### src/rtl/ew_pkg.sv
// Shared types for the EW threat-response pipeline: FSM state encoding and
// the default set of threat classes that indicate jamming.
package ew_pkg;

  typedef enum logic [2:0] {
    ST_MONITOR  = 3'd0,
    ST_VALIDATE = 3'd1,
    ST_JAMMED   = 3'd2,
    ST_BLACKOUT = 3'd3,
    ST_RECOVERY = 3'd4
  } state_e;

  localparam logic [7:0] DEFAULT_JAM_MASK = 8'h11;

endpackage

### src/rtl/threat_response_ctrl_if.sv
// Bundle between the threat/auth front end (master) and the response
// controller (slave). Outputs of the controller feed the RF channel selector.
interface threat_response_ctrl_if
  import ew_pkg::*;
#(
  parameter int NUM_CH   = 4,
  parameter int THREAT_W = 8,
  parameter int ID_W     = 4
) ();

  localparam int CH_W = $clog2(NUM_CH);

  logic [THREAT_W-1:0] threat_vector;
  logic                known_threat;
  logic [ID_W-1:0]     threat_id;
  logic                auth_valid;
  logic                auth_done;
  logic [CH_W-1:0]     safest_channel;

  state_e              state;
  logic [CH_W-1:0]     current_channel;
  logic                hop_req;
  logic [7:0]          hop_count;
  logic [NUM_CH-1:0]   jam_map;
  logic [ID_W-1:0]     latched_id;
  logic                blackout_active;

  modport master (
    output threat_vector, known_threat, threat_id, auth_valid, auth_done, safest_channel,
    input  state, current_channel, hop_req, hop_count, jam_map, latched_id, blackout_active
  );

  modport slave (
    input  threat_vector, known_threat, threat_id, auth_valid, auth_done, safest_channel,
    output state, current_channel, hop_req, hop_count, jam_map, latched_id, blackout_active
  );

endinterface

### src/rtl/chan_select.sv
// Picks the channel to hop to: the scanner's safest channel when usable,
// otherwise the lowest-index channel that is not blacklisted.
module chan_select #(
  parameter int NUM_CH = 4,
  parameter int CH_W   = $clog2(NUM_CH)
) (
  input  logic [NUM_CH-1:0] jam_map_i,
  input  logic [CH_W-1:0]   current_channel_i,
  input  logic [CH_W-1:0]   safest_channel_i,
  output logic [CH_W-1:0]   next_ch_o,
  output logic              none_free_o
);

  logic            safe_ok;
  logic [CH_W-1:0] lowest_free;

  always_comb begin
    // NOTE: every combinational output gets a default first so no path leaves it unassigned (no latch).
    lowest_free = '0;
    safe_ok     = 1'b0;
    // Scan downward so the last hit wins, leaving the lowest free index.
    for (int c = NUM_CH - 1; c >= 0; c--) begin
      if (!jam_map_i[c]) lowest_free = CH_W'(c);
    end
    if (int'(safest_channel_i) < NUM_CH) begin
      safe_ok = !jam_map_i[safest_channel_i] && (safest_channel_i != current_channel_i);
    end
  end

  assign next_ch_o   = safe_ok ? safest_channel_i : lowest_free;
  assign none_free_o = &jam_map_i;

endmodule

### src/rtl/threat_response_ctrl.sv
// Threat/auth decision FSM with channel hopping, jammed-channel blacklist,
// auth timeout and programmable blackout/recovery dwell.
module threat_response_ctrl
  import ew_pkg::*;
#(
  parameter int                  NUM_CH          = 4,
  parameter int                  THREAT_W        = 8,
  parameter int                  ID_W            = 4,
  parameter logic [THREAT_W-1:0] JAM_MASK        = THREAT_W'(DEFAULT_JAM_MASK),
  parameter int                  AUTH_TIMEOUT    = 4,
  parameter int                  BLACKOUT_CYCLES = 16,
  parameter int                  RECOVERY_CYCLES = 8
) (
  input logic                   clk,
  input logic                   reset,
  threat_response_ctrl_if.slave ctrl_if
);

  localparam int CH_W      = $clog2(NUM_CH);
  localparam int MAX_AB    = (AUTH_TIMEOUT > BLACKOUT_CYCLES) ? AUTH_TIMEOUT : BLACKOUT_CYCLES;
  localparam int MAX_DWELL = (MAX_AB > RECOVERY_CYCLES) ? MAX_AB : RECOVERY_CYCLES;
  localparam int TMR_W     = $clog2(MAX_DWELL + 1);

  localparam logic [TMR_W-1:0] AUTH_LAST     = TMR_W'(AUTH_TIMEOUT - 1);
  localparam logic [TMR_W-1:0] BLACKOUT_LAST = TMR_W'(BLACKOUT_CYCLES - 1);
  localparam logic [TMR_W-1:0] RECOVERY_LAST = TMR_W'(RECOVERY_CYCLES - 1);

  state_e            state_q;
  logic [CH_W-1:0]   current_channel_q;
  logic              hop_req_q;
  logic [7:0]        hop_count_q;
  logic [NUM_CH-1:0] jam_map_q;
  logic [ID_W-1:0]   latched_id_q;
  logic              blackout_active_q;
  logic [TMR_W-1:0]  timer_q;

  logic [NUM_CH-1:0] jam_upd;
  logic [CH_W-1:0]   next_ch;
  logic              none_free;
  logic              threat_seen;
  logic              jam_hit;

  // Blacklist as it will be after this cycle, so the selector never picks the channel being jammed.
  assign jam_upd     = jam_map_q | (NUM_CH'(1) << current_channel_q);
  assign threat_seen = |ctrl_if.threat_vector;
  assign jam_hit     = |(ctrl_if.threat_vector & JAM_MASK);

  chan_select #(
    .NUM_CH (NUM_CH),
    .CH_W   (CH_W)
  ) u_chan_select (
    .jam_map_i         (jam_upd),
    .current_channel_i (current_channel_q),
    .safest_channel_i  (ctrl_if.safest_channel),
    .next_ch_o         (next_ch),
    .none_free_o       (none_free)
  );

  always_ff @(posedge clk) begin
    // NOTE: state registers use non-blocking assignments so all of them sample pre-edge values.
    if (reset) begin
      state_q           <= ST_MONITOR;
      current_channel_q <= '0;
      hop_req_q         <= 1'b0;
      hop_count_q       <= '0;
      jam_map_q         <= '0;
      latched_id_q      <= '0;
      blackout_active_q <= 1'b0;
      timer_q           <= '0;
    end else begin
      hop_req_q <= 1'b0;
      case (state_q)
        ST_MONITOR: begin
          if (threat_seen) begin
            latched_id_q <= ctrl_if.threat_id;
            timer_q      <= '0;
            state_q      <= ctrl_if.known_threat ? ST_RECOVERY : ST_VALIDATE;
          end
        end
        ST_VALIDATE: begin
          timer_q <= timer_q + 1'b1;
          // A result arriving on the timeout cycle still counts.
          if (ctrl_if.auth_done) begin
            timer_q <= '0;
            if (!ctrl_if.auth_valid) begin
              state_q           <= ST_BLACKOUT;
              blackout_active_q <= 1'b1;
            end else if (jam_hit) begin
              state_q <= ST_JAMMED;
            end else begin
              state_q <= ST_MONITOR;
            end
          end else if (timer_q == AUTH_LAST) begin
            timer_q           <= '0;
            state_q           <= ST_BLACKOUT;
            blackout_active_q <= 1'b1;
          end
        end
        ST_JAMMED: begin
          jam_map_q <= jam_upd;
          if (none_free) begin
            state_q           <= ST_BLACKOUT;
            blackout_active_q <= 1'b1;
          end else begin
            current_channel_q <= next_ch;
            hop_req_q         <= 1'b1;
            if (hop_count_q != 8'hFF) hop_count_q <= hop_count_q + 8'd1;
            state_q <= ST_MONITOR;
          end
        end
        ST_BLACKOUT: begin
          if (timer_q == BLACKOUT_LAST) begin
            timer_q           <= '0;
            blackout_active_q <= 1'b0;
            state_q           <= ST_RECOVERY;
          end else begin
            timer_q <= timer_q + 1'b1;
          end
        end
        ST_RECOVERY: begin
          if (timer_q == RECOVERY_LAST) begin
            timer_q   <= '0;
            jam_map_q <= '0;
            state_q   <= ST_MONITOR;
          end else begin
            timer_q <= timer_q + 1'b1;
          end
        end
        default: begin
          state_q           <= ST_MONITOR;
          timer_q           <= '0;
          blackout_active_q <= 1'b0;
        end
      endcase
    end
  end

  assign ctrl_if.state           = state_q;
  assign ctrl_if.current_channel = current_channel_q;
  assign ctrl_if.hop_req         = hop_req_q;
  assign ctrl_if.hop_count       = hop_count_q;
  assign ctrl_if.jam_map         = jam_map_q;
  assign ctrl_if.latched_id      = latched_id_q;
  assign ctrl_if.blackout_active = blackout_active_q;

endmodule

### src/flat_wrapper.sv
// flat-port wrapper written by rule: the top's interface ports become plain ports
module threat_response_ctrl_flat import ew_pkg::*;
#(
  parameter int                  NUM_CH          = 4,
  parameter int                  THREAT_W        = 8,
  parameter int                  ID_W            = 4,
  parameter logic [THREAT_W-1:0] JAM_MASK        = THREAT_W'(DEFAULT_JAM_MASK),
  parameter int                  AUTH_TIMEOUT    = 4,
  parameter int                  BLACKOUT_CYCLES = 16,
  parameter int                  RECOVERY_CYCLES = 8
)
  (clk, reset, ctrl_if_threat_vector, ctrl_if_known_threat, ctrl_if_threat_id, ctrl_if_auth_valid, ctrl_if_auth_done, ctrl_if_safest_channel, ctrl_if_state, ctrl_if_current_channel, ctrl_if_hop_req, ctrl_if_hop_count, ctrl_if_jam_map, ctrl_if_latched_id, ctrl_if_blackout_active);
  threat_response_ctrl_if #(.NUM_CH(NUM_CH), .THREAT_W(THREAT_W), .ID_W(ID_W)) ctrl_if_i ();
  input logic clk;
  input logic reset;
  input wire logic [$bits(ctrl_if_i.threat_vector)-1:0] ctrl_if_threat_vector;
  input wire logic [$bits(ctrl_if_i.known_threat)-1:0] ctrl_if_known_threat;
  input wire logic [$bits(ctrl_if_i.threat_id)-1:0] ctrl_if_threat_id;
  input wire logic [$bits(ctrl_if_i.auth_valid)-1:0] ctrl_if_auth_valid;
  input wire logic [$bits(ctrl_if_i.auth_done)-1:0] ctrl_if_auth_done;
  input wire logic [$bits(ctrl_if_i.safest_channel)-1:0] ctrl_if_safest_channel;
  output wire logic [$bits(ctrl_if_i.state)-1:0] ctrl_if_state;
  output wire logic [$bits(ctrl_if_i.current_channel)-1:0] ctrl_if_current_channel;
  output wire logic [$bits(ctrl_if_i.hop_req)-1:0] ctrl_if_hop_req;
  output wire logic [$bits(ctrl_if_i.hop_count)-1:0] ctrl_if_hop_count;
  output wire logic [$bits(ctrl_if_i.jam_map)-1:0] ctrl_if_jam_map;
  output wire logic [$bits(ctrl_if_i.latched_id)-1:0] ctrl_if_latched_id;
  output wire logic [$bits(ctrl_if_i.blackout_active)-1:0] ctrl_if_blackout_active;
  assign ctrl_if_i.threat_vector = ctrl_if_threat_vector;
  assign ctrl_if_i.known_threat = ctrl_if_known_threat;
  assign ctrl_if_i.threat_id = ctrl_if_threat_id;
  assign ctrl_if_i.auth_valid = ctrl_if_auth_valid;
  assign ctrl_if_i.auth_done = ctrl_if_auth_done;
  assign ctrl_if_i.safest_channel = ctrl_if_safest_channel;
  assign ctrl_if_state = ctrl_if_i.state;
  assign ctrl_if_current_channel = ctrl_if_i.current_channel;
  assign ctrl_if_hop_req = ctrl_if_i.hop_req;
  assign ctrl_if_hop_count = ctrl_if_i.hop_count;
  assign ctrl_if_jam_map = ctrl_if_i.jam_map;
  assign ctrl_if_latched_id = ctrl_if_i.latched_id;
  assign ctrl_if_blackout_active = ctrl_if_i.blackout_active;
  threat_response_ctrl #(.NUM_CH(NUM_CH), .THREAT_W(THREAT_W), .ID_W(ID_W), .JAM_MASK(JAM_MASK), .AUTH_TIMEOUT(AUTH_TIMEOUT), .BLACKOUT_CYCLES(BLACKOUT_CYCLES), .RECOVERY_CYCLES(RECOVERY_CYCLES)) u_core (.clk(clk), .reset(reset), .ctrl_if(ctrl_if_i));
endmodule
### config.mk
export PLATFORM = ihp-sg13g2
export DESIGN_NAME = threat_response_ctrl_flat
export DESIGN_NICKNAME = d
export VERILOG_FILES = /design/src/rtl/ew_pkg.sv /design/src/rtl/threat_response_ctrl_if.sv /design/src/rtl/chan_select.sv /design/src/rtl/threat_response_ctrl.sv /design/src/flat_wrapper.sv
export SDC_FILE = /design/constraint.sdc
export NUM_CORES = 1
export LEC_CHECK = 0
export BUFFER_PORTS_ARGS = -buffer_cell sg13g2_buf_2
export CAP_MARGIN = 5
export CORE_MARGIN = 20
export CORE_UTILIZATION = 47
export DETAILED_ROUTE_END_ITERATION = 7
export PLACE_DENSITY = 0.84
export SYNTH_ARGS = -nofsm -noshare
export SYNTH_HDL_FRONTEND = slang
export SYNTH_SLANG_ARGS = --single-unit
### constraint.sdc
create_clock -name clk -period 1.15 [get_ports clk]
set_input_delay 0.115 -clock clk [delete_from_list [all_inputs] [get_ports clk]]
set_output_delay 0.115 -clock clk [all_outputs]
set_load 0.03 [all_outputs]
# Word level (Yosys, flattened, before mapping)

Index checks and enable logic that the tools add are counted.

Register bits after elaboration: 28
Word-level logic and storage cells: 79
Output and inout bits: 23

Shifts and indexed selects: 1
Bitwise operators: 4
$lt $le $gt $ge: 1
Equal/unequal tests: 15
Reductions and logical operators: 16
Add/sub/neg operators: 2
Mux-type cells: 32

Operators by type and width:

| kind                                             | number |
|---|---|
| two-way mux 5 bit                                | 5 |
| one-hot mux 5 bit (5 select lines)               | 1 |
| two-way mux 3 bit                                | 7 |
| one-hot mux 3 bit (5 select lines)               | 1 |
| two-way mux 2 bit                                | 7 |
| adder 8 x 1 -> 8 bit (second input constant)     | 1 |
| != test 2 x 1 -> 1 bit (second input constant)   | 4 |
| != test 8 bit (second input constant)            | 1 |
| one-hot mux 4 bit (2 select lines)               | 1 |
| AND reduction 2 bit                              | 4 |
| AND reduction 4 bit                              | 2 |
| OR reduction 8 bit                               | 1 |
| two-way mux 1 bit                                | 7 |
| == test 3 x 2 -> 1 bit (second input constant)   | 2 |
| OR reduction 2 bit                               | 3 |
| adder 5 x 1 -> 5 bit (second input constant)     | 1 |
| == test 5 x 2 -> 1 bit (second input constant)   | 1 |
| == test 5 x 3 -> 1 bit (second input constant)   | 1 |
| == test 5 x 4 -> 1 bit (second input constant)   | 1 |
| AND reduction 5 bit                              | 1 |
| two-way mux 4 bit                                | 1 |
| OR 4 bit                                         | 1 |
| one-hot mux 1 bit (4 select lines)               | 1 |
| left shift 1 x 2 -> 4 bit (first input constant) | 1 |
| 13 further kinds                                 | 15 |

# Longest topological paths before layout

Gate-level depths: netlist of run 1.

Depth in word-level cells: 7
Gate-level depth with buffers: 8

# By module

From an unflattened synthesis of run 1, not the netlist that was laid out.

Cells, all modules: 210
Area total of the unflattened synthesis: 3051.5 µm²

Modules (own cells, without submodules):

| module               | cells each | times used | area an instance (µm²) | seq. area each (µm²) |
|---|---|---|---|---|
| threat_response_ctrl | 189        | 1          | 2853.9                 | 1371.7 |
| chan_select          | 21         | 1          | 197.7                  | 0.0 |

# Least setup slack after synthesis of run 1

No wires, ideal clock.

Kind: flip-flop to flip-flop
Start point: register u_core.current_channel_q[1] (netlist: u_core.ctrl_if.current_channel[1])
End point: register u_core.current_channel_q[0] (netlist: u_core.ctrl_if.current_channel[0])
Buffers on the path: 3
Arrival: 1.047 ns
Library setup time: 0.138 ns
Setup slack: -0.035 ns
Cell stages (with the launch flop): 9
Cell sequence: dfrbpq_1 -> buf_4 -> nand3b_1 -> a21o_1 -> nand4_1 -> buf_4 -> buf_8 -> nor2_1 -> a221oi_1

Cells in the longest elaborated chain, start to end: 7
Elaborated cells on any way between the ends: 15
Classes of those cells: eq/ne (1); shift (1); mux (7); bitwise (2); reduce/logical (4)

RTL lines:

| what                                                                        | line                                 | source |
|---|---|---|
| start: declaration                                                          | threat_response_ctrl.sv:29           | `logic [CH_W-1:0] current_channel_q;` |
| start signal: assignment                                                    | threat_response_ctrl.sv:105          | `current_channel_q <= next_ch;` |
| left shift 1 x 2 -> 4 bit                                                   | threat_response_ctrl.sv:44           | `assign jam_upd = jam_map_q \| (NUM_CH'(1) << current_channel_q);` |
| OR 4 bit                                                                    | threat_response_ctrl.sv:44           |  |
| two-way mux 2 bit or binary-select mux 1 bit (select 2 bit) (tied branches) | chan_select.sv:23, chan_select.sv:26 |  |
| two-way mux 2 bit or two-way mux 1 bit (tied branches)                      | chan_select.sv:23, chan_select.sv:26 |  |
| two-way mux 2 bit or zero test 1 bit (tied branches)                        | chan_select.sv:23, chan_select.sv:26 |  |
| two-way mux 2 bit or logical AND 1 bit (tied branches)                      | chan_select.sv:23, chan_select.sv:26 |  |
| two-way mux 2 bit                                                           | chan_select.sv:30                    | `assign next_ch_o = safe_ok ? safest_channel_i : lowest_free;` |

Parallel ways exist; a longest one is shown, timed or not. The select of a mux whose other input is x is not followed.
A chain may end at the register's enable or synchronous reset.

# Worst setup path in the final report of run 1

Start point: register u_core.current_channel_q[1] (netlist: u_core.ctrl_if.current_channel[1])
End point: register u_core.hop_count_q[6] (netlist: u_core.ctrl_if.hop_count[6])

Cells in the longest elaborated chain, start to end: 5

RTL lines:

| what                          | line                        | source |
|---|---|---|
| left shift 1 x 2 -> 4 bit     | threat_response_ctrl.sv:44  |  |
| OR 4 bit                      | threat_response_ctrl.sv:44  |  |
| AND reduction 4 bit           | chan_select.sv:31           | `assign none_free_o = &jam_map_i;` |
| inverter 1 bit (no line)      | --                          |  |
| AND reduction 3 bit (no line) | --                          |  |
| end signal: assignment        | threat_response_ctrl.sv:107 | `if (hop_count_q != 8'hFF) hop_count_q <= hop_count_q + 8'd1;` |
| end: declaration              | threat_response_ctrl.sv:31  | `logic [7:0] hop_count_q;` |

No other way between the ends.

==> reports/results.ini, run 1 <==
[routing]
routedLengthmetal2_mm = 3.54
via_per_inst = 5.71
metal3_wirelength_mm = 3.18
drt-initial-drc-count = 85
wire_per_inst_um = 20.8
route.detailed.drc = 0
vias = 1906
wl_metal4_um = 214
ant_nets = 0
drtPass1Iterations = 4
drt-total-wl_mm = 6.94

[synthesis]
ys.warnings.count = 1
synth_ff_type = dfrbpq_1
yosys.area_share.simple = 0.303
synth_cells = 233
synth_xor_xnor_area_share = 0.00871
yosysSeqAreaShare = 0.411
syn_area_um2 = 3330
ys_ff_latch = 28
syn_area_per_cell_um2 = 14.3
synth_comb_area_leader = simple AND/OR/NAND/NOR gates
ys_types = 30
synth_compound_area_frac = 0.196
synth_mux_area_frac = 0.0109

[final_layout]
post-route-util = 0.627
fillers = 367
drive_gt1_frac = 0.213
antenna_cells = 0
layout_commonest_cell = buf_2
finalNonFillerCells = 334
area_delta_synth_final_pct = 25.5
multi_input_comb_area_um2 = 1760
final_cell_mix = 47 x buf_2, 34 x buf_1, 28 x tiehi
regArea_um2 = 1380
final_nets = 352

[clocking]
cts_tree = built
ctsHoldBuffers = 0
cts_made_buffers = 5
cts.sinks = 28
cts-htree-levels = 2
root_buffer = buf_4
clk_latency_ns = 0.20
clock_path_buffers = 2
clk_pin_slew_ns = 0.05

[power_and_ir_drop]
ir_worst_vdd_mv = 6.20
total_power_uw = 3430
power_leakage_uw = 0.173
p_per_area_nw_per_um2 = 820

[die]
dieWidth_um = 124
rows = 21
die_area_um2 = 15400
io_pins = 42
taps = 0
initial_core_util = 0.500
fp.dieH_um = 124
core_area_um2 = 6670

[timing]
fin_crit_ns = 1.11
fmax_mhz = 898
rsz0062_at_grt = true
maxSlewViolCount = 0
worst_slew_pin_slew_ns = 0.192
finalSetupViolations = 0
hold_viol = 0
fin_crit_sh = 0.969
tns_ns = 0
drv_fanout = 0
max-slew-margin-rel = 0.923
fin_skew_ns = 0.00560

[worst_setup_path]
path_cells = nand3b_1 > a21o_1 > nand4_1 > buf_2 > buf_2 > or3_1 > and3_1
r2r_cells = 7
r2r-start = u_core.ctrl_if.current_channel[1]
cp_slowest_cell = dfrbpq_2
required_ns = 1.24
r2r-end = u_core.ctrl_if.hop_count[6]
crit_buf_inv = 2
cp-start-kind = flip-flop
crit_arrival_ns = 1.20
cp_max_fo = 7
critPathMostFrequentCell = buf_2
max_stage_delay_ns = 0.22
path_class = reg2reg
crit_family = simple AND/OR/NAND/NOR gates
r2r_slack_ns = 0.04
critPathCaptureType = flip-flop

[hold_path]
min_path_type = in2reg
min_path_cells = 2
min_from = reset
hold_end = u_core.ctrl_if.latched_id[1]

[grt]
gr-total-overflow = 0
grt_max_degree = 9
antenna_found_initial = 0
grt_pass1_wl_mm = 11.0
grt_use_total = 0.0611
grt_pass1_vias = 1864

[place]
place_congestion = 0.539
dp.final_hpwl_mm = 5.58
numPortBuffers = 41
place_inst = 322

[status]
status = finished, final reports clean

[run]
drv_cap = 0

==> per-stage QoR <==
| step | setup slack (ns) | area (µm²) | hold WS, ns |
|---|---|---|---|
| floorplan | 0.0154 | 3540 | 0.221 |
| global placement | 0.0234 | 4000 | 0.273 |
| detailed placement | -0.0400 | 4000 | 0.273 |
| CTS | 0.00348 | 4120 | 0.0579 |
| global route | -0.0259 | 4180 | 0.0542 |
| finish | 0.0359 | 4180 | 0.0624 |
==> layout make-up <==
cell class                      count  area share
Sequential cell                    28       0.331
Tie cell                           28      0.0486
Multi-Input combinational cell    178       0.420
Clock buffer                        8      0.0225
Inverter                           12      0.0156
Timing Repair Buffer               80       0.163
==> state kept, by name, summed over array words and instances (netlist names) <==
name and flops:
u_core.ctrl_if.state 3, u_core.ctrl_if.blackout_active 1, u_core.ctrl_if.latched_id 4, u_core.ctrl_if.jam_map 4, u_core.timer_q 5, u_core.ctrl_if.hop_req 1
u_core.ctrl_if.current_channel 2, u_core.ctrl_if.hop_count 8
==> worst max path at each step <==
stage | from | endpoint | cells past startpoint
2_1_floorplan | u_core.ctrl_if.state[1] | u_core.ctrl_if.hop_count[6] | 7
3_3_place_gp | u_core.ctrl_if.current_channel[1] | u_core.ctrl_if.hop_count[6] | 7
3_5_place_dp | u_core.ctrl_if.current_channel[1] | u_core.ctrl_if.hop_count[6] | 7
4_1_cts | u_core.ctrl_if.current_channel[1] | u_core.ctrl_if.hop_count[0] | 7
5_1_grt | u_core.ctrl_if.current_channel[1] | u_core.ctrl_if.hop_count[6] | 7
6_report | u_core.ctrl_if.current_channel[1] | u_core.ctrl_if.hop_count[6] | 7
==> routing by layer <==
layer,part of all wire,up-vias,global-route usage
Metal1,-,1019,-
Metal2,0.51,839,0.153
Metal3,0.46,48,0.0982
Metal4,0.031,0,0
Metal5,0,-,0
==> cells in the mapped netlist, types with 3 or more instances <==
cell type	number	share of area
o21ai_1	25	0.068
buf_4	3	0.013
nand2_1	19	0.041
nor2_1	14	0.030
nor4_1	5	0.016
a21o_1	5	0.019
inv_1	12	0.020
and2_1	4	0.011
and3_1	3	0.011
nand3_1	10	0.027
nand3b_1	4	0.015
nor3_1	4	0.011
nand2b_1	13	0.035
or3_1	7	0.027
nor2b_1	8	0.022
a221oi_1	5	0.022
a22oi_1	5	0.016
buf_1	5	0.011
buf_2	4	0.011
nand4_1	8	0.026
a21oi_1	26	0.071
dfrbpq_1	28	0.41
or2_1	5	0.014
==> repair_timing <==
action / CTS / global route
pin swaps: 0 / 2
gates resized for setup: 1 / 17
setup buffers: 2 / 2
endpoints found under the setup margin: 1 / 21
==> cells by family (layout without fill, tap and decap cells) <==
family | after synthesis | in the layout
AO/OA/AOI/OAI | 66 | 66
XOR/XNOR | 2 | 2
other | 1 | 28
flip-flops | 28 | 28
AND/OR/NAND/NOR | 108 | 108
buffers and inverters | 26 | 100
multiplexers | 2 | 2
==> report_power, final <==
part | switching [µW] | internal [µW] | total, µW
clock | 209 | 190 | 399
sequential | 99.8 | 1580 | 1680
combinational | 791 | 563 | 1350
total | 1100 | 2330 | 3430
No activity file was read; power rests on OpenSTA's default activity.
==> inputs of run 2 (changes only) <==
--- a/config.mk
+++ b/config.mk
@@ -11,6 +11,7 @@
 export CORE_UTILIZATION = 47
 export DETAILED_ROUTE_END_ITERATION = 7
 export PLACE_DENSITY = 0.84
+export RECOVER_POWER = 100
 export SYNTH_ARGS = -nofsm -noshare
 export SYNTH_HDL_FRONTEND = slang
 export SYNTH_SLANG_ARGS = --single-unit
==> run 2 against run 1 <==
- largest cell class unchanged
- cell area decreased by 0.48%
- maximum frequency decreased by 0.27%
- critical path depth unchanged
- die area unchanged
- routed wire length increased by 0.10%
==> reports/results.ini, run 2 (synthesized netlist as in run 1, its figures left out) <==
[worst_setup_path]
cp_slowest_cell = dfrbpq_2
path_class = reg2reg
crit_arrival_ns = 1.20
r2r-end = u_core.ctrl_if.hop_count[6]
critPathCaptureType = flip-flop
path_cells = nand3b_1 > a21o_1 > nand4_1 > buf_2 > buf_2 > or3_1 > and3_1
r2r_cells = 7
r2r-start = u_core.ctrl_if.current_channel[1]
r2r_slack_ns = 0.03
max_stage_delay_ns = 0.22
cp_max_fo = 7
cp-start-kind = flip-flop
required_ns = 1.24
critPathMostFrequentCell = buf_2

[power_and_ir_drop]
seqPwrFrac = 0.491
comb_power_share = 0.392
power_leakage_uw = 0.172
ir_worst_vdd_mv = 6.18
swShare = 0.322
p_int_uw = 2320
clkPwrFrac = 0.117
p_per_area_nw_per_um2 = 821
power_switching_uw = 1100

[place]
dp.final_hpwl_mm = 5.58
numPortBuffers = 41
dp_worst_setup_slack_ns = -0.0400
place_congestion = 0.539
placedInstanceArea_um2 = 4000

[clocking]
clk_pin_slew_ns = 0.05
ctsHoldBuffers = 0
clk_latency_ns = 0.20
cts-htree-levels = 2
clock_path_buffers = 2
root_buffer = buf_4
cts_tree = built
cts_made_buffers = 5
cts.sinks = 28

[final_layout]
final_nets = 352
area_delta_synth_final_pct = 24.9
layout_commonest_cell = buf_1
final_cell_mix = 45 x buf_1, 36 x buf_2, 28 x tiehi
stdcell_area_um2 = 4160
antenna_cells = 0
drive_gt1_frac = 0.180
largest_register_ffs = 8

[hold_path]
hold_end = u_core.ctrl_if.latched_id[1]
min_path_type = in2reg
min_path_cells = 2
min_from = reset

[grt]
grt_use_total = 0.0611
grt_max_degree = 9
grt_pass1_wl_mm = 11.0
grt_pass1_vias = 1864
gr-total-overflow = 0
antenna_found_initial = 0

[run]
drv_cap = 0

[routing]
vias = 1912
drt-initial-drc-count = 118
ant_nets = 0
wire_per_inst_um = 20.8
via_per_inst = 5.72
drtPass1Iterations = 4
route.detailed.drc = 0
drt-total-wl_mm = 6.94

[timing]
fin_skew_ns = 0.00500
fmax_mhz = 895
hold_viol = 0
drv_fanout = 0
max-slew-margin-rel = 0.925
rsz0062_at_grt = true
fin_crit_sh = 0.971
finalSetupViolations = 0
finalWorstSetupSlack_ns = 0.0329
fin_hold_ws_ns = 0.0615
maxSlewViolCount = 0
tns_ns = 0
fin_crit_ns = 1.12
worst_slew_pin_slew_ns = 0.189

[die]
initial_core_util = 0.500
taps = 0
fp.dieH_um = 124
io_pins = 42
die_area_um2 = 15400
core_area_um2 = 6670
rows = 21
dieWidth_um = 124

[status]
status = finished, final reports clean

[run 2: cell count changes in the layout (fill, tap and decap cells not counted)]
cell / before / now
buf_1: 34 / 45
buf_2: 47 / 36
[run 2: worst max path at each step]
stage,startpoint,end,slack (ns),cells past startpoint
finish,u_core.ctrl_if.current_channel[1],u_core.ctrl_if.hop_count[6],0.03,7
global route,u_core.ctrl_if.current_channel[1],u_core.ctrl_if.hop_count[6],-0.03,7
floorplan,u_core.ctrl_if.state[1],u_core.ctrl_if.hop_count[6],0.02,7
CTS,u_core.ctrl_if.current_channel[1],u_core.ctrl_if.hop_count[0],0.003,7
global placement,u_core.ctrl_if.current_channel[1],u_core.ctrl_if.hop_count[6],0.02,7
detailed placement,u_core.ctrl_if.current_channel[1],u_core.ctrl_if.hop_count[6],-0.04,7
[run 2: area by class of cell]
cell class,instances,area (µm²)
Tie cell,28,203
Sequential cell,28,1380
Inverter,12,65.3
Timing Repair Buffer,80,660
Clock buffer,8,94.3
Multi-Input combinational cell,178,1760
Fill cell,374,2500
[run 2: what timing repair did]
action | 4_1_cts | 5_1_grt
gates resized for setup | 1 | 17
endpoints found under the setup margin | 1 | 21
setup buffers | 2 | 2
pin swaps | 0 | 2
gates cloned | 0 | 0
[run 2: layer usage]
metal   global-route usage  up-vias  part of all wire  wire length (µm)
Metal4                   0        0             0.024               169
Metal2               0.153      850              0.52              3590
Metal5                   0        -                 0                 0
Metal1                   -     1019                 -                 -
Metal3              0.0982       43              0.46              3190
[run 2: worst max-delay path: cells and delay by family, from the launching register on]
| kind | cells | cell delay, ns |
|---|---|---|
| flip-flops | 1 | 0.22 |
| AO/OA/AOI/OAI | 1 | 0.11 |
| buffers and inverters | 2 | 0.21 |
| AND/OR/NAND/NOR | 4 | 0.47 |
[run 2: power groups by stage]
stage / Sequential, µW / Combinational (µW) / Clock (µW)
floorplan: 1840 / 794 / 0
global placement: 1680 / 1260 / 0
detailed placement: 1690 / 1290 / 0
CTS: 1670 / 1310 / 410
global route: 1690 / 1480 / 444
finish: 1680 / 1340 / 400
[run 2: per-stage QoR]
| step | util | power (µW) | std cells |
|---|---|---|---|
| floorplan | - | 2630 | 260 |
| CTS | 0.618 | 3390 | 332 |
| global route | 0.624 | 3610 | 334 |
| detailed placement | 0.600 | 2980 | 322 |
| global placement | 0.600 | 2940 | 322 |
| finish | 0.624 | 3420 | 334 |
==> inputs of run 3 (changes only) <==
==> constraint.sdc (replaced) <==
create_clock -name clk -period 1.15 [get_ports clk]
set_input_delay 0.0575 -clock clk [delete_from_list [all_inputs] [get_ports clk]]
set_output_delay 0.0575 -clock clk [all_outputs]
set_load 0.03 [all_outputs]
==> run 3 against run 2 <==
- count of clock-buffer cells in the layout did not move
- maximum frequency rose by 1.6%
- critical path depth did not move
- critical path type unchanged
- global-route usage barely moved
- via count fell by 1.1%
- non-clock buffer count fell by 1
- die area did not move
==> reports/results.ini, run 3 (synthesized netlist as in run 1, its figures left out) <==
[worst_setup_path]
crit_family = simple AND/OR/NAND/NOR gates
cp_max_fo = 8
r2r_cells = 7
crit_arrival_ns = 1.15
critPathMostFrequentCell = nand4_1
required_ns = 1.20
cp-start-kind = flip-flop
r2r-end = u_core.ctrl_if.current_channel[0]
crit_buf_inv = 2
r2r-start = u_core.ctrl_if.jam_map[2]
cp_slowest_cell = dfrbpq_2
critPathCaptureType = flip-flop
max_stage_delay_ns = 0.23
path_cells = nand4_1 > or2_1 > nand4_1 > buf_2 > buf_4 > nor2_1 > a221oi_1
r2r_slack_ns = 0.05
path_class = reg2reg

[final_layout]
final_cell_mix = 56 x buf_1, 28 x tiehi, 26 x a21oi_1
largest_register_ffs = 8
post-route-util = 0.619
final_nets = 351
area_delta_synth_final_pct = 23.7
drive_gt1_frac = 0.141
finalNonFillerCells = 333
layout_commonest_cell = buf_1
fillers = 393
antenna_cells = 0

[die]
initial_core_util = 0.500
fp.dieH_um = 124
rows = 21
taps = 0
dieWidth_um = 124
core_area_um2 = 6670
io_pins = 42
die_area_um2 = 15400

[timing]
fmax_mhz = 909
hold_viol = 0
fin_skew_ns = 0.00521
maxSlewViolCount = 0
max-slew-margin-rel = 0.921
finalSetupViolations = 0
worst_slew_pin_slew_ns = 0.198
drv_fanout = 0
fin_crit_sh = 0.956
fin_hold_ws_ns = 0.0233
fin_crit_ns = 1.10

[power_and_ir_drop]
ir_worst_vdd_mv = 12.4
power_leakage_uw = 0.170
p_per_area_nw_per_um2 = 823

[routing]
drt-total-wl_mm = 6.98
wire_per_inst_um = 21.0
route.detailed.drc = 0
drtPass1Iterations = 4
via_per_inst = 5.68
vias = 1891
drt-initial-drc-count = 117
ant_nets = 0

[clocking]
clk_latency_ns = 0.20
cts.sinks = 28
cts_made_buffers = 5
clock_path_buffers = 2
cts-htree-levels = 2
root_buffer = buf_4
ctsHoldBuffers = 0
cts_tree = built
clk_pin_slew_ns = 0.05

[grt]
grt_pass1_wl_mm = 11.0
antenna_found_initial = 0
grt_pass1_vias = 1868
grt_max_degree = 9
grt_use_total = 0.0609
gr-total-overflow = 0

[hold_path]
min_from = ctrl_if_threat_id[0]
min_path_type = in2reg
hold_end = u_core.ctrl_if.latched_id[0]
min_path_cells = 3

[place]
numPortBuffers = 41
place_congestion = 0.542
dp.final_hpwl_mm = 5.51
place_inst = 319

[run]
drv_cap = 0

[status]
status = finished, final reports clean

-- run 3: timing repair --
| item | in CTS | in global routing |
|---|---|---|
| setup buffers | 0 | 6 |
| resized for setup | 2 | 15 |
| pin swaps | 1 | 2 |
| endpoints found under the setup margin | 5 | 19 |
-- run 3: through the flow --
stage	setup slack, ns	total power [µW]	instance area [µm²]	TNS (ns)
6_report	0.0501	3390	4120	0
3_3_place_gp	0.0709	2930	3990	0
4_1_cts	0.00822	3380	4080	0
2_1_floorplan	0.0154	2630	3540	0
3_5_place_dp	-0.000653	2970	3990	-0.000653
5_1_grt	-0.0386	3590	4120	-0.0426
-- run 3: worst max-delay path by stage --
| stage | start | endpoint | depth (start not counted) |
|---|---|---|---|
| after floorplan | u_core.ctrl_if.state[1] | u_core.ctrl_if.hop_count[6] | 7 |
| after global placement | u_core.ctrl_if.state[1] | u_core.timer_q[3] | 6 |
| after detailed placement | u_core.ctrl_if.current_channel[1] | u_core.ctrl_if.hop_count[4] | 6 |
| after CTS | u_core.ctrl_if.current_channel[1] | u_core.ctrl_if.hop_count[4] | 6 |
| after global routing | u_core.ctrl_if.jam_map[2] | u_core.ctrl_if.current_channel[0] | 7 |
| final | u_core.ctrl_if.jam_map[2] | u_core.ctrl_if.current_channel[0] | 7 |
-- run 3: worst min-delay path: cells and delay by family --
family	cells	cell delay [ns]
and+or+nand+nor	1	0.03
buffers and inverters	1	0.06
AOI/OAI and AO/OA	1	0.05
-- run 3: final cells by class --
cell class	instances	area [µm²]	share of cell area
multi-input combinational	178	1740	0.422
sequential	28	1380	0.336
timing repair buffer	79	637	0.154
tie	28	203	0.0493
clock buffer	8	94.3	0.0229
inverter	12	65.3	0.0158
-- run 3: layer usage --
metal	global-route usage	up-vias	routed length, µm
Metal1	-	1014	-
Metal4	0	0	168
Metal2	0.151	836	3660
Metal5	0	-	0
Metal3	0.0987	41	3160
-- run 3: power breakdown --
group	switching, µW	internal (µW)	total, µW
clock network	207	190	397
registers	109	1580	1680
logic	784	529	1310
total	1100	2290	3390
